### config.mk
export PLATFORM = asap7
export DESIGN_NAME = display_scan_ctrl
export DESIGN_NICKNAME = d
export VERILOG_FILES = /design/src/rtl/display_scan_ctrl.sv
export SDC_FILE = /design/constraint.sdc
export NUM_CORES = 1
export LEC_CHECK = 0
export ABC_CLOCK_PERIOD_IN_PS = 460
export BUFFER_PORTS_ARGS = -buffer_cell BUFx2_ASAP7_75t_R
export CAP_MARGIN = 40
export CORE_ASPECT_RATIO = 0.7
export CORE_MARGIN = 1
export CORE_UTILIZATION = 60
export CORNER = TC
export CTS_BUF_LIST = BUFx4_ASAP7_75t_R
export CTS_CLUSTER_DIAMETER = 25
export DETAILED_ROUTE_END_ITERATION = 8
export PLACE_DENSITY = 0.83
export SLEW_MARGIN = 30
export SYNTH_ARGS = -nofsm -noshare
export SYNTH_HDL_FRONTEND = slang
export SYNTH_SLANG_ARGS = --single-unit
### constraint.sdc
# times in ps, capacitances in fF
create_clock -name clk -period 460 [get_ports clk]
set_clock_uncertainty 5 [all_clocks]
set_input_delay 46 -clock clk [delete_from_list [all_inputs] [get_ports clk]]
set_output_delay 46 -clock clk [all_outputs]
set_load 0.5 [all_outputs]
### src/rtl/display_scan_ctrl.sv
// Time-multiplexed 7-segment scan controller: blank gap + dwell per digit, frame-synchronous load.
// Optional per-digit blinking is compiled in with `define DISP_BLINK_EN.
module display_scan_ctrl #(
  parameter int unsigned NUM_DIGITS   = 4,
  parameter int unsigned DWELL_CYCLES = 50000,
  parameter int unsigned BLANK_CYCLES = 500,
  parameter int unsigned BLINK_FRAMES = 64
) (
  input  logic                    clk,
  input  logic                    reset,
  input  logic                    load,
  input  logic [4*NUM_DIGITS-1:0] digits_in,
  input  logic                    lz_blank,
  input  logic [NUM_DIGITS-1:0]   blink_mask,
  output logic                    load_ack,
  output logic [3:0]              bcd_out,
  output logic [NUM_DIGITS-1:0]   anode_n,
  output logic                    frame_done
);

  localparam int unsigned DW      = 4 * NUM_DIGITS;
  localparam int unsigned MAX_CYC = (DWELL_CYCLES > BLANK_CYCLES) ? DWELL_CYCLES : BLANK_CYCLES;
  localparam int unsigned CNT_W   = (MAX_CYC > 1) ? $clog2(MAX_CYC) : 1;
  localparam int unsigned IDX_W   = (NUM_DIGITS > 1) ? $clog2(NUM_DIGITS) : 1;

  typedef enum logic {ST_BLANK, ST_ON} state_e;

  state_e                state_q, state_d;
  logic [IDX_W-1:0]      idx_q, idx_d;
  logic [CNT_W-1:0]      cnt_q, cnt_d;
  logic [DW-1:0]         active_q, active_d;
  logic [DW-1:0]         pend_q, pend_d;
  logic                  pend_vld_q, pend_vld_d;
  logic                  frame_done_q, frame_done_d;
  logic                  load_ack_q, load_ack_d;
  logic [3:0]            bcd_q, bcd_d;
  logic [NUM_DIGITS-1:0] anode_n_q, anode_n_d;
  logic                  wrap_c;
  logic [NUM_DIGITS-1:0] blink_dark_c;

  // Scan FSM next state plus the frame-boundary load handshake
  always_comb begin
    state_d      = state_q;
    idx_d        = idx_q;
    cnt_d        = cnt_q + CNT_W'(1);
    active_d     = active_q;
    pend_d       = pend_q;
    pend_vld_d   = pend_vld_q;
    frame_done_d = 1'b0;
    load_ack_d   = 1'b0;
    wrap_c       = 1'b0;
    case (state_q)
      ST_BLANK: begin
        if (cnt_q == CNT_W'(BLANK_CYCLES - 1)) begin
          state_d = ST_ON;
          cnt_d   = '0;
        end
      end
      ST_ON: begin
        if (cnt_q == CNT_W'(DWELL_CYCLES - 1)) begin
          state_d = ST_BLANK;
          cnt_d   = '0;
          if (idx_q == IDX_W'(NUM_DIGITS - 1)) begin
            idx_d  = '0;
            wrap_c = 1'b1;
          end else begin
            idx_d = idx_q + IDX_W'(1);
          end
        end
      end
      default: begin
        state_d = ST_BLANK;
        cnt_d   = '0;
      end
    endcase
    frame_done_d = wrap_c;
    if (wrap_c && pend_vld_q) begin
      active_d   = pend_q;
      pend_vld_d = 1'b0;
      load_ack_d = 1'b1;
    end
    // A load on the boundary edge re-arms pending after the old value was applied
    if (load) begin
      pend_d     = digits_in;
      pend_vld_d = 1'b1;
    end
  end

  // Registered outputs are computed from next state so they line up with the FSM registers
  always_comb begin
    bcd_d     = 4'd0;
    anode_n_d = '1;
    for (int unsigned i = 0; i < NUM_DIGITS; i++) begin
      if (idx_d == IDX_W'(i)) begin
        bcd_d = active_d[4*i +: 4];
        if (state_d == ST_ON) begin
          anode_n_d[i] = blink_dark_c[i] ||
                         (lz_blank && (i == NUM_DIGITS - 1) && (active_d[DW-1 -: 4] == 4'd0));
        end
      end
    end
  end

  always_ff @(posedge clk) begin
    if (reset) begin
      state_q      <= ST_BLANK;
      idx_q        <= '0;
      cnt_q        <= '0;
      active_q     <= '0;
      pend_q       <= '0;
      pend_vld_q   <= 1'b0;
      frame_done_q <= 1'b0;
      load_ack_q   <= 1'b0;
      bcd_q        <= 4'd0;
      anode_n_q    <= '1;
    end else begin
      state_q      <= state_d;
      idx_q        <= idx_d;
      cnt_q        <= cnt_d;
      active_q     <= active_d;
      pend_q       <= pend_d;
      pend_vld_q   <= pend_vld_d;
      frame_done_q <= frame_done_d;
      load_ack_q   <= load_ack_d;
      bcd_q        <= bcd_d;
      anode_n_q    <= anode_n_d;
    end
  end

`ifdef DISP_BLINK_EN
  localparam int unsigned BF_W = (BLINK_FRAMES > 1) ? $clog2(BLINK_FRAMES) : 1;

  logic [BF_W-1:0] bcnt_q, bcnt_d;
  logic            phase_q, phase_d;

  // Blink phase flips every BLINK_FRAMES frame boundaries
  always_comb begin
    bcnt_d  = bcnt_q;
    phase_d = phase_q;
    if (wrap_c) begin
      if (bcnt_q == BF_W'(BLINK_FRAMES - 1)) begin
        bcnt_d  = '0;
        phase_d = ~phase_q;
      end else begin
        bcnt_d = bcnt_q + BF_W'(1);
      end
    end
  end

  always_ff @(posedge clk) begin
    if (reset) begin
      bcnt_q  <= '0;
      phase_q <= 1'b0;
    end else begin
      bcnt_q  <= bcnt_d;
      phase_q <= phase_d;
    end
  end

  assign blink_dark_c = phase_d ? blink_mask : '0;
`else
  logic unused_blink;
  assign unused_blink = (^blink_mask) ^ (BLINK_FRAMES == 0);
  assign blink_dark_c = '0;
`endif

  assign load_ack   = load_ack_q;
  assign bcd_out    = bcd_q;
  assign anode_n    = anode_n_q;
  assign frame_done = frame_done_q;

endmodule

* Yosys cells after proc, flatten, opt, wreduce, memory -nomap -nowiden *
Index checks and enable logic that the tools add are counted.

cells by class
  add/subtract/negate cells = 2
  eq/ne operators = 6
  multiplexer cells = 21
  bitwise gates (word level) = 6
  reductions and logical operators = 9

operators with widths
  kind                   count
  $mux 16                3
  $pmux 16 s2            1
  $add 16x1->16 const B  1
  $eq 16x16->1 const B   1
  $eq 16x9->1 const B    1
  $mux 4                 4
  $mux 1                 9
  $eq 2x2->1 const B     3
  $mux 2                 3
  $not 1->1              6
  $reduce_or 2->1        3
  $logic_not 4->1        1
  $reduce_or 3->1        1
  $add 2x1->2 const B    1
  $eq 2x1->1 const B     1
  $logic_and 1x1->1      2
  $logic_not 2->1        1
  $pmux 1 s2             1
  $reduce_bool 2->1      1

storage, ports and cells
  register bits after elaboration = 62
  bits of input ports = 24
  output and inout bits = 10
  logic and storage cells = 57

* Depth between registers and ports, before layout *
Gate-level depths: netlist of run 1.

  depth after elaboration = 10
  gate-level depth with buffers = 7
  gate-level depth less buffers = 6

* Worst setup path before layout of run 1 *
Ideal clock, no wire load.

  path type = reg-to-reg
  start = register cnt_q[0]
  end = register bcd_q[2], in the netlist bcd_out[2]
  setup time = 21.3 ps
  arrival = 310.5 ps
  required time = 433.7 ps
  slack = 123.2 ps
  stages on the path, launching flop included = 8
  buffers on the path = 1
  clock period less this slack = 336.8 ps
  cells stage by stage = DFFHQNx1 > OR4x1 > BUFx6f > OR5x1 > OA31x2 > OR3x1 > OA222x2 > AOI21x1

on the way
  longest elaborated chain between the ends = 9
  elaborated cells on any way between the ends = 15
  classes of those cells = eq/ne (4); mux (9); reduce/logical (2)

ends and longest elaborated chain
  what                      RTL line  RTL
  start: declaration        30        logic [CNT_W-1:0] cnt_q, cnt_d;
  start signal: assignment  119       cnt_q <= cnt_d;
  $eq 16x16->1 (*)          60        if (cnt_q == CNT_W'(DWELL_CYCLES - 1)) begin
  $mux 1                    60
  $mux 1                    52        case (state_q)
  $logic_and 1x1->1         77        if (wrap_c && pend_vld_q) begin
  $mux 16                   77
  $mux 4 (3 in a row)       94        if (idx_d == IDX_W'(i)) begin
  $mux 4 (*)                94
  end signal: assignment    114       bcd_q <= 4'd0;
  end signal: assignment    125       bcd_q <= bcd_d;
  end: declaration          36        logic [3:0] bcd_q, bcd_d;

Every way passes the cells marked *; elsewhere a longest branch is shown, timed or not.
A chain may end at the register's enable or synchronous reset.

* Worst setup path in the final report of run 1 *
Ends and elaborated chain as after synthesis.

==> out/results.txt, run 1 <==
critical path arrival: 403 ps
first-pass GRT wire length: 1080 um
Yosys top cell by area: DFFHQNx1
H-tree levels: 3
FMAX: 2770 MHz
Avg WL per Cell: 1.67 um
Hold Buf Count CTS: 0
ys async rst share: 0
number of global-route vias before repair: 2,413
syn avg cell area: 0.134 um2
vias post-DR: 2,690
Starting Density: 0.637
worst path buffer plus inverter count: 0
# setup viols final: 0
FP Rows: 24
CTS clock-pin slew for the worst setup and hold paths: 21 ps
RSZ-0062 raised after global routing: no
Setup TNS: 0 ps
worst path cell trace: OR4x1 -> OR5x1 -> OA31x2 -> OR3x1 -> OA222x2 -> AOI21x1
power density over the cells: 6450 mW/mm2
ys flop type: DFFHQNx1
grt M2 use: 0.208
Post-Syn Area: 39.9 um2
Post-Synthesis Cells: 297
top area cells in the synthesized netlist: DFFHQNx1 45%, OA211x2 9.1%, NAND2x1 8.8%
Rel. slew slack: 0.568
M4 usage: 0.0410
total track usage: 0.0817
PortBufs: 29
hold path endpoint: bcd_out[1]
DRC viols: 0
HP Start: reset
vias per inst: 7.04
largest net degree at the start of global routing: 36
worst-case reg-to-reg path depth: 6
CP endpoint kind: flop
count leader, synth: DFFHQNx1
Post-Syn Nets: 321
WS Path Type: flop to flop
worst min path class: primary input to flop
slowest cell on the critical path: OR4x1
DIE AREA: 104 um2
WHS Path Cells: 2
CTS tree: done
GR peak layer: M2
Synth cell types: 30
minimum clock period: 361 ps
Pre-Repair DR Iteration Count: 3
final period utilization: 0.784
reg2reg start: cnt_q[0]
register bit total from synthesis: 62
Max Root-Sink Buffers: 2
synth cell count leaders: 62 x DFFHQNx1, 41 x INVx1, 40 x NAND2x1
CTS buffer count: 9
crit start category: flop
Layout area overhead: 10.9%
clock sinks: 62
Setup crit start: cnt_q[0]
WP data required: 503 ps
register area share after synthesis: 0.453
HPWL Detailed: 482 um
post-CTS setup repair buffer count: 0
post-route ant nets: 0
Die Height: 8.82 um
top-area cell type share of the netlist area: 0.453
end of the worst register-to-register path: bcd_out[2]
crit-path max FO: 10
VDD IR max: 2690 uV
Filler cells: 324
GPL Wtd Cong: 0.543
Lkg Pwr: 39.5 nW
post-cts resize count: 0
Top Ports: 34
delay-heaviest family, CP: simple AND/OR/NAND/NOR gates
Placeable Area: 62.6 um2
maxcap violations: 0
final hold violation count: 0
r2r setup slk: 99 ps
CTS root buffer: BUFx4
Yosys Warn Count: 1
GRT M3 Usage: 0.131
total power: 0.285 mW
initial DRC count: 60
Worst-Margin Slew: 138 ps
Post-Place Cells: 366
status: complete, no violations
Slew Limit Fails: 0
Max stage delay on crit path: 72 ps
ANT cells: 0
post-route insts no fill: 382
Nets: 353
Routed WL: 638 um
total grt overflow: 0
Clock Latency Late Sink: 62 ps
Die X: 11.7 um
share of layout cells above drive strength 1: 0.341
## stage by stage
step,setup slack [ps],hold slack (ps),utilization,instance area [um2]
floorplan,123,60.1,-,39.9
CTS,102,3.51,0.706,44.2
detailed placement,99.8,64.4,0.683,42.8
finish,99.5,4.46,0.706,44.2
global route,88.9,3.06,0.706,44.2
global placement,101,64.7,0.683,42.8
## sequential cells by signal, summed over array words and instances (netlist names)
register,count
state_q,1
anode_n,4
bcd_out,4
cnt_q,16
frame_done,1
pend_vld_q,1
idx_q,2
active_q,16
pend_q,16
load_ack,1
## final cells by class
type	instances	area, um2	share of cell area
timing repair buffer	32	2.38	0.0538
clock inverter	7	0.510	0.0115
sequential	62	18.1	0.409
tap	48	1.40	0.0317
multi-input combinational	183	19.1	0.433
clock buffer	9	0.919	0.0208
inverter	41	1.79	0.0406
## power by group
group | internal [mW] | total [mW] | switching (mW)
clock | 0.0408 | 0.102 | 0.0609
combinational | 0.00931 | 0.0169 | 0.00753
sequential | 0.162 | 0.166 | 0.00396
total | 0.212 | 0.285 | 0.0724
## cell families (layout without fill, tap and decap cells)
group,Yosys count,in the layout,share of synthesized area
simple gates,116,116,0.272
compound gates,62,62,0.187
flops,62,62,0.453
buf+inv,52,89,0.0669
xor+xnor,5,5,0.0201
## cells in the final DEF (no fill, tap or decap), types with 4 or more instances in the layout
| master | instances |
|---|---|
| DFFHQNx1 | 62 |
| INVx1 | 41 |
| NAND2x1 | 40 |
| OA211x2 | 31 |
| BUFx2 | 29 |
| AND3x1 | 15 |
| AND2x2 | 13 |
| AO21x1 | 11 |
| BUFx4 | 9 |
| AND4x1 | 8 |
| OR3x1 | 7 |
| NOR2x1 | 7 |
| OR4x1 | 6 |
| OR2x2 | 6 |
| OAI21x1 | 5 |
| AND5x1 | 5 |
| OR5x1 | 4 |
## layer usage
| metal | routed length, um | share of wire |
|---|---|---|
| M2 | 292 | 0.46 |
| M6 | 0 | 0 |
| M4 | 69 | 0.11 |
| M7 | 0 | 0 |
| M3 | 260 | 0.41 |
| M5 | 16 | 0.025 |
## worst max path at each step
stage / to / slack [ps] / depth (start not counted)
2_1_floorplan: bcd_out[2] / 123 / 7
3_3_place_gp: bcd_out[2] / 101 / 6
3_5_place_dp: bcd_out[2] / 100 / 6
4_1_cts: bcd_out[2] / 102 / 6
5_1_grt: anode_n[3] / 89 / 6
6_report: bcd_out[2] / 99 / 6
Power figures use the tool's default switching activity.
==> inputs of run 2 (changes only) <==
--- a/config.mk
+++ b/config.mk
@@ -5,17 +5,17 @@
 export SDC_FILE = /design/constraint.sdc
 export NUM_CORES = 1
 export LEC_CHECK = 0
-export ABC_CLOCK_PERIOD_IN_PS = 460
+export ABC_CLOCK_PERIOD_IN_PS = 300
 export BUFFER_PORTS_ARGS = -buffer_cell BUFx2_ASAP7_75t_R
 export CAP_MARGIN = 40
 export CORE_ASPECT_RATIO = 0.7
 export CORE_MARGIN = 1
-export CORE_UTILIZATION = 60
+export CORE_UTILIZATION = 54
 export CORNER = TC
 export CTS_BUF_LIST = BUFx4_ASAP7_75t_R
 export CTS_CLUSTER_DIAMETER = 25
 export DETAILED_ROUTE_END_ITERATION = 8
-export PLACE_DENSITY = 0.83
+export PLACE_DENSITY = 0.79
 export SLEW_MARGIN = 30
 export SYNTH_ARGS = -nofsm -noshare
 export SYNTH_HDL_FRONTEND = slang
==> constraint.sdc (replaced) <==
# times in ps, capacitances in fF
create_clock -name clk -period 300 [get_ports clk]
set_clock_uncertainty 5 [all_clocks]
set_input_delay 30 -clock clk [delete_from_list [all_inputs] [get_ports clk]]
set_output_delay 30 -clock clk [all_outputs]
set_load 0.5 [all_outputs]
==> run 2 against run 1 <==
Critical path depth unchanged. Cell count rose by 16%. Sequential share of layout area shrank 4.4 points. Global-route usage decreased by 0.39 points. Critical endpoint unchanged. Largest cell class unchanged.
==> out/results.txt, run 2 (synthesis gave the netlist of run 1 again) <==
CTS buffer count: 9 (unchanged)
post-route insts no fill: 443 (was 382)
FMAX: 3340 MHz (was 2770 MHz)
Routed WL: 716 um (was 638 um)
Lkg Pwr: 49.2 nW (was 39.5 nW)
Switching Power: 0.116 mW (was 0.0724 mW)
first-pass GRT wire length: 1130 um (was 1080 um)
number of global-route vias before repair: 2,529 (was 2,413)
largest registers: active_q (16), cnt_q (16), pend_q (16) (unchanged)
Post-Place Cells: 397 (was 366)
clock share of power: 0.361 (was 0.357)
WP data required: 343 ps (was 503 ps)
# setup viols final: 0 (unchanged)
Starting Density: 0.557 (was 0.637)
Nets: 410 (was 353)
Comb pwr share: 0.074 (was 0.059)
crit start category: flop (unchanged)
VDD IR max: 4580 uV (was 2690 uV)
H-tree levels: 3 (unchanged)
FP Rows: 26 (was 24)
status: complete, no violations (unchanged)
Final Util: 0.692 (was 0.706)
vias post-DR: 2,950 (was 2,690)
clock sinks: 62 (unchanged)
GPL Wtd Cong: 0.546 (was 0.543)
CTS clock-pin slew for the worst setup and hold paths: 23 ps (was 21 ps)
ANT cells: 0 (unchanged)
share of power burned in registers: 0.565 (was 0.584)
slowest cell on the critical path: DFFHQNx1 (was OR4x1)
delay-heaviest family, CP: simple AND/OR/NAND/NOR gates (unchanged)
post-route ant nets: 0 (unchanged)
Internal: 0.333 mW (was 0.212 mW)
Clock Latency Late Sink: 62 ps (about the same)
RSZ-0062 raised after global routing: yes (was no)
final hold violation count: 0 (unchanged)
Pre-Repair DR Iteration Count: 4 (was 3)
DIE AREA: 113 um2 (was 104 um2)
power density over the cells: 9050 mW/mm2 (was 6450 mW/mm2)
maxcap violations: 0 (unchanged)
Top Ports: 34 (unchanged)
Max Root-Sink Buffers: 2 (unchanged)
critical path arrival: 343 ps (was 403 ps)
Die X: 12.3 um (was 11.7 um)
initial DRC count: 38 (was 60)
CTS tree: done (unchanged)
most common cell after layout, fill and taps aside: DFFHQNx1 (unchanged)
Layout area overhead: 24.4% (was 10.9%)
worst path cell trace: OR4x1 -> OR5x1 -> OA31x2 -> OR3x1 -> OA222x2 -> AOI21x1 (unchanged)
largest net degree at the start of global routing: 33 (was 36)
Placeable Area: 71.6 um2 (was 62.6 um2)
Avg WL per Cell: 1.62 um (was 1.67 um)
vias per inst: 6.66 (was 7.04)
CP endpoint kind: flop (unchanged)
share of layout cells above drive strength 1: 0.442 (was 0.341)
final period utilization: 0.997 (was 0.784)
PortBufs: 29 (unchanged)
Max stage delay on crit path: 56 ps (was 72 ps)
commonest cells after routing, fill and taps aside: 62 x DFFHQNx1, 47 x BUFx2, 41 x INVx1 (was 62 x DFFHQNx1, 41 x INVx1, 40 x NAND2x1)
minimum hold slack: 3.28 ps (was 4.46 ps)
HPWL Detailed: 512 um (was 482 um)
CTS root buffer: BUFx4 (unchanged)
Slew Limit Fails: 0 (unchanged)
Worst-Margin Slew: 108 ps (was 138 ps)
Rel. slew slack: 0.663 (was 0.568)
Die Height: 9.19 um (was 8.82 um)
minimum clock period: 299 ps (was 361 ps)
total track usage: 0.0778 (was 0.0817)
Net Sw Frac: 0.259 (was 0.254)
total grt overflow: 0 (unchanged)
crit-path max FO: 5 (was 10)
WS Path Type: flop to flop (unchanged)
DRC viols: 0 (unchanged)
worst min path class: primary input to flop (unchanged)
worst path buffer plus inverter count: 0 (unchanged)
==> run 2: cell types whose count changed in the layout (fill, tap and decap cells not counted), sizes merged <==
cell / previous run / this run
BUF: 41 / 98
==> run 2: per-stage QoR <==
stage | setup TNS, ps | cell area [um2] | setup slack, ps | power, mW
2_1_floorplan | -105 | 39.9 | -26.2 | 0.285
3_3_place_gp | 0 | 45.3 | 2.98 | 0.292
3_5_place_dp | 0 | 45.3 | 0.236 | 0.293
4_1_cts | -0.673 | 48.2 | -0.673 | 0.450
5_1_grt | -24.5 | 49.6 | -6.48 | 0.461
6_report | 0 | 49.6 | 0.798 | 0.449
==> run 2: worst paths after layout <==
| path | from | end | slack (ps) | cells past startpoint |
|---|---|---|---|---|
| min reg2reg | active_q[11] | bcd_out[3] | 67 | 2 |
| max | cnt_q[3] | bcd_out[2] | 0.8 | 6 |
| min | reset | bcd_out[3] | 3 | 3 |
| max reg2reg | cnt_q[3] | bcd_out[2] | 0.8 | 6 |
==> run 2: area by class of cell <==
| class | count | area (um2) |
|---|---|---|
| flip-flops and latches | 62 | 18.1 |
| clock buffers | 9 | 0.919 |
| well taps | 52 | 1.52 |
| clock inverters | 7 | 0.598 |
| repair buffers | 89 | 7.22 |
| inverters | 41 | 1.79 |
| multi-input cells | 183 | 19.5 |
| fillers | 371 | 22.0 |
==> run 2: worst min-delay path: cells and delay by family <==
family	cells	cell delay, ps
buf+inv	2	41
compound gates	1	12
==> run 2: per-layer routing <==
| metal | wire length, um | track usage | vias to the layer above | share of wire |
|---|---|---|---|---|
| M7 | 0 | 0 | - | 0 |
| M6 | 0 | 0 | 0 | 0 |
| M5 | 17 | 0.0220 | 0 | 0.024 |
| M4 | 79 | 0.0429 | 19 | 0.11 |
| M3 | 318 | 0.130 | 156 | 0.44 |
| M2 | 299 | 0.189 | 1564 | 0.42 |
| M1 | - | - | 1211 | - |
==> run 2: power groups by stage <==
stage	clock [mW]	sequential, mW	combinational, mW
floorplan	0	0.264	0.0206
global placement	0	0.264	0.0288
detailed placement	0	0.264	0.0291
CTS	0.164	0.254	0.0330
global route	0.172	0.254	0.0347
finish	0.162	0.254	0.0332
==> run 2: repair_timing <==
item                       CTS  global route
cloned                       0             0
hold buffers                18             0
setup endpoints to repair    3             7
pin swaps                    1             8
setup buffers                1            11
resized for setup            0             3
hold endpoints to repair    23             0
==> inputs of run 3 (changes only) <==
--- a/config.mk
+++ b/config.mk
@@ -8,7 +8,7 @@
 export ABC_CLOCK_PERIOD_IN_PS = 300
 export BUFFER_PORTS_ARGS = -buffer_cell BUFx2_ASAP7_75t_R
 export CAP_MARGIN = 40
-export CORE_ASPECT_RATIO = 0.7
+export CORE_ASPECT_RATIO = 0.5
 export CORE_MARGIN = 1
 export CORE_UTILIZATION = 54
 export CORNER = TC
==> run 3 against run 2 <==
Critical path depth unchanged. Combinational power is essentially flat. Fmax rose by 0.69%. Non-clock buffer count is 4 lower. Sequential power about the same. Core utilization is 0.72 points lower. Routed wire length down 0.42%. Cell count decreased by 2.7%. First-iteration DRC count up 120%. Highest routed layer unchanged. Design area fell by 0.76%. Clock power about the same.
==> out/results.txt, run 3 (synthesis gave the netlist of run 1 again) <==
status: complete, no violations (unchanged)
minimum clock period: 297 ps (was 299 ps)
crit start category: flop (unchanged)
Max Root-Sink Buffers: 2 (unchanged)
first-pass GRT wire length: 1200 um (was 1130 um)
vias post-DR: 2,957 (was 2,950)
Layout area overhead: 23.4% (was 24.4%)
CP endpoint kind: flop (unchanged)
reg2reg start: cnt_q[2] (was cnt_q[3])
WS Path Type: flop to flop (unchanged)
Placeable Area: 71.9 um2 (was 71.6 um2)
share of layout cells above drive strength 1: 0.442 (about the same)
RSZ-0062 raised after global routing: yes (unchanged)
Starting Density: 0.555 (was 0.557)
Clock Latency Late Sink: 63 ps (was 62 ps)
Pre-Repair DR Iteration Count: 4 (unchanged)
worst min path class: primary input to flop (unchanged)
commonest cells after routing, fill and taps aside: 62 x DFFHQNx1, 48 x BUFx2, 41 x INVx1 (was 62 x DFFHQNx1, 47 x BUFx2, 41 x INVx1)
number of global-route vias before repair: 2,709 (was 2,529)
largest net degree at the start of global routing: 33 (unchanged)
Rel. slew slack: 0.693 (was 0.663)
Routed WL: 713 um (was 716 um)
Multi-input gate area: 19.6 um2 (was 19.5 um2)
CTS buffer count: 9 (unchanged)
FMAX: 3370 MHz (was 3340 MHz)
HPWL Detailed: 509 um (was 512 um)
Max stage delay on crit path: 57 ps (was 56 ps)
Top Ports: 34 (unchanged)
CTS tree: done (unchanged)
PortBufs: 29 (unchanged)
post-route insts no fill: 431 (was 443)
Setup crit start: cnt_q[2] (was cnt_q[3])
delay-heaviest family, CP: simple AND/OR/NAND/NOR gates (unchanged)
Slew Limit Fails: 0 (unchanged)
most common cell after layout, fill and taps aside: DFFHQNx1 (unchanged)
vias per inst: 6.86 (was 6.66)
total track usage: 0.0832 (was 0.0778)
Post-Place Cells: 390 (was 397)
slowest cell on the critical path: DFFHQNx1 (unchanged)
clock sinks: 62 (unchanged)
Nets: 406 (was 410)
GPL Wtd Cong: 0.533 (was 0.546)
DRC viols: 0 (unchanged)
worst path cell trace: OR4x1 -> OR5x1 -> OR5x1 -> OA21x2 -> OAI22x1 -> OA31x2 (was OR4x1 -> OR5x1 -> OA31x2 -> OR3x1 -> OA222x2 -> AOI21x1)
CTS clock-pin slew for the worst setup and hold paths: 22 ps (was 23 ps)
crit-path max FO: 5 (unchanged)
power density over the cells: 9090 mW/mm2 (was 9050 mW/mm2)
HP Start: reset (unchanged)
total grt overflow: 0 (unchanged)
Lkg Pwr: 48.7 nW (was 49.2 nW)
final hold violation count: 0 (unchanged)
minimum hold slack: 3.56 ps (was 3.28 ps)
most frequent CP cell: OR5x1
largest registers: active_q (16), cnt_q (16), pend_q (16) (unchanged)
H-tree levels: 3 (unchanged)
Avg WL per Cell: 1.65 um (was 1.62 um)
Final Util: 0.685 (was 0.692)
FF/Latch Area: 18.1 um2 (unchanged)
CTS root buffer: BUFx4 (unchanged)
maxcap violations: 0 (unchanged)
WP data required: 346 ps (was 343 ps)
final period utilization: 0.991 (was 0.997)
worst path buffer plus inverter count: 0 (unchanged)
ANT cells: 0 (unchanged)
critical path arrival: 343 ps (about the same)
Die Height: 8.08 um (was 9.19 um)
Worst-Margin Slew: 98.2 ps (was 108 ps)
post-route ant nets: 0 (unchanged)
Setup TNS: 0 ps (unchanged)
initial DRC count: 83 (was 38)
DIE AREA: 114 um2 (was 113 um2)
VDD IR max: 3540 uV (was 4580 uV)
# setup viols final: 0 (unchanged)
Die X: 14.2 um (was 12.3 um)
Filler cells: 343 (was 371)
FP Rows: 22 (was 26)
## run 3: cell type report
class                      instances  share of cell area
clock buffer                      10              0.0207
clock inverter                     6             0.00918
inverter                          41              0.0364
multi-input combinational        183               0.399
sequential                        62               0.367
tap                               44              0.0261
timing repair buffer              85               0.142
## run 3: worst paths after layout
kind	to	slack, ps	depth (start not counted)
hold reg to reg	bcd_out[3]	63	2
setup reg to reg	bcd_out[0]	3	6
hold / removal	bcd_out[2]	4	3
setup / recovery	bcd_out[0]	3	6
## run 3: worst reg2reg max path, stage by stage, from the launching register on
cell	delay (ps)
DFFHQNx1	57
OR4x1	45
OR5x1	52
OR5x1	50
OA21x2	26
OAI22x1	19
OA31x2	32
## run 3: routing by layer
metal  GRT usage  up-vias  routed length [um]
M7             0        -                   0
M6             0        0                   0
M5        0.0318        0                  24
M4        0.0428       22                  73
M3         0.147      157                 331
M2         0.191     1576                 284
M1             -     1202                   -
## run 3: through the flow
| stage | total power, mW | area (um2) | worst slack [ps] |
|---|---|---|---|
| floorplan | 0.285 | 39.9 | -26.2 |
| global placement | 0.292 | 45.3 | 1.27 |
| detailed placement | 0.292 | 45.3 | -3.77 |
| CTS | 0.448 | 48.6 | 0.128 |
| global route | 0.458 | 49.2 | -4.56 |
| finish | 0.448 | 49.2 | 2.83 |
## run 3: repair_timing
| action | CTS | global route |
|---|---|---|
| cloned | 1 | 0 |
| hold buffers | 18 | 0 |
| pin swaps | 4 | 7 |
| endpoints found under the hold margin | 23 | 0 |
| gates resized for setup | 2 | 3 |
| setup endpoints to repair | 2 | 7 |
| setup buffers | 3 | 3 |
## run 3: power breakdown
| group | internal (mW) | switching (mW) | total [mW] |
|---|---|---|---|
| Sequential | 0.249 | 0.00446 | 0.253 |
| Combinational | 0.0191 | 0.0141 | 0.0332 |
| Clock | 0.0675 | 0.0934 | 0.161 |
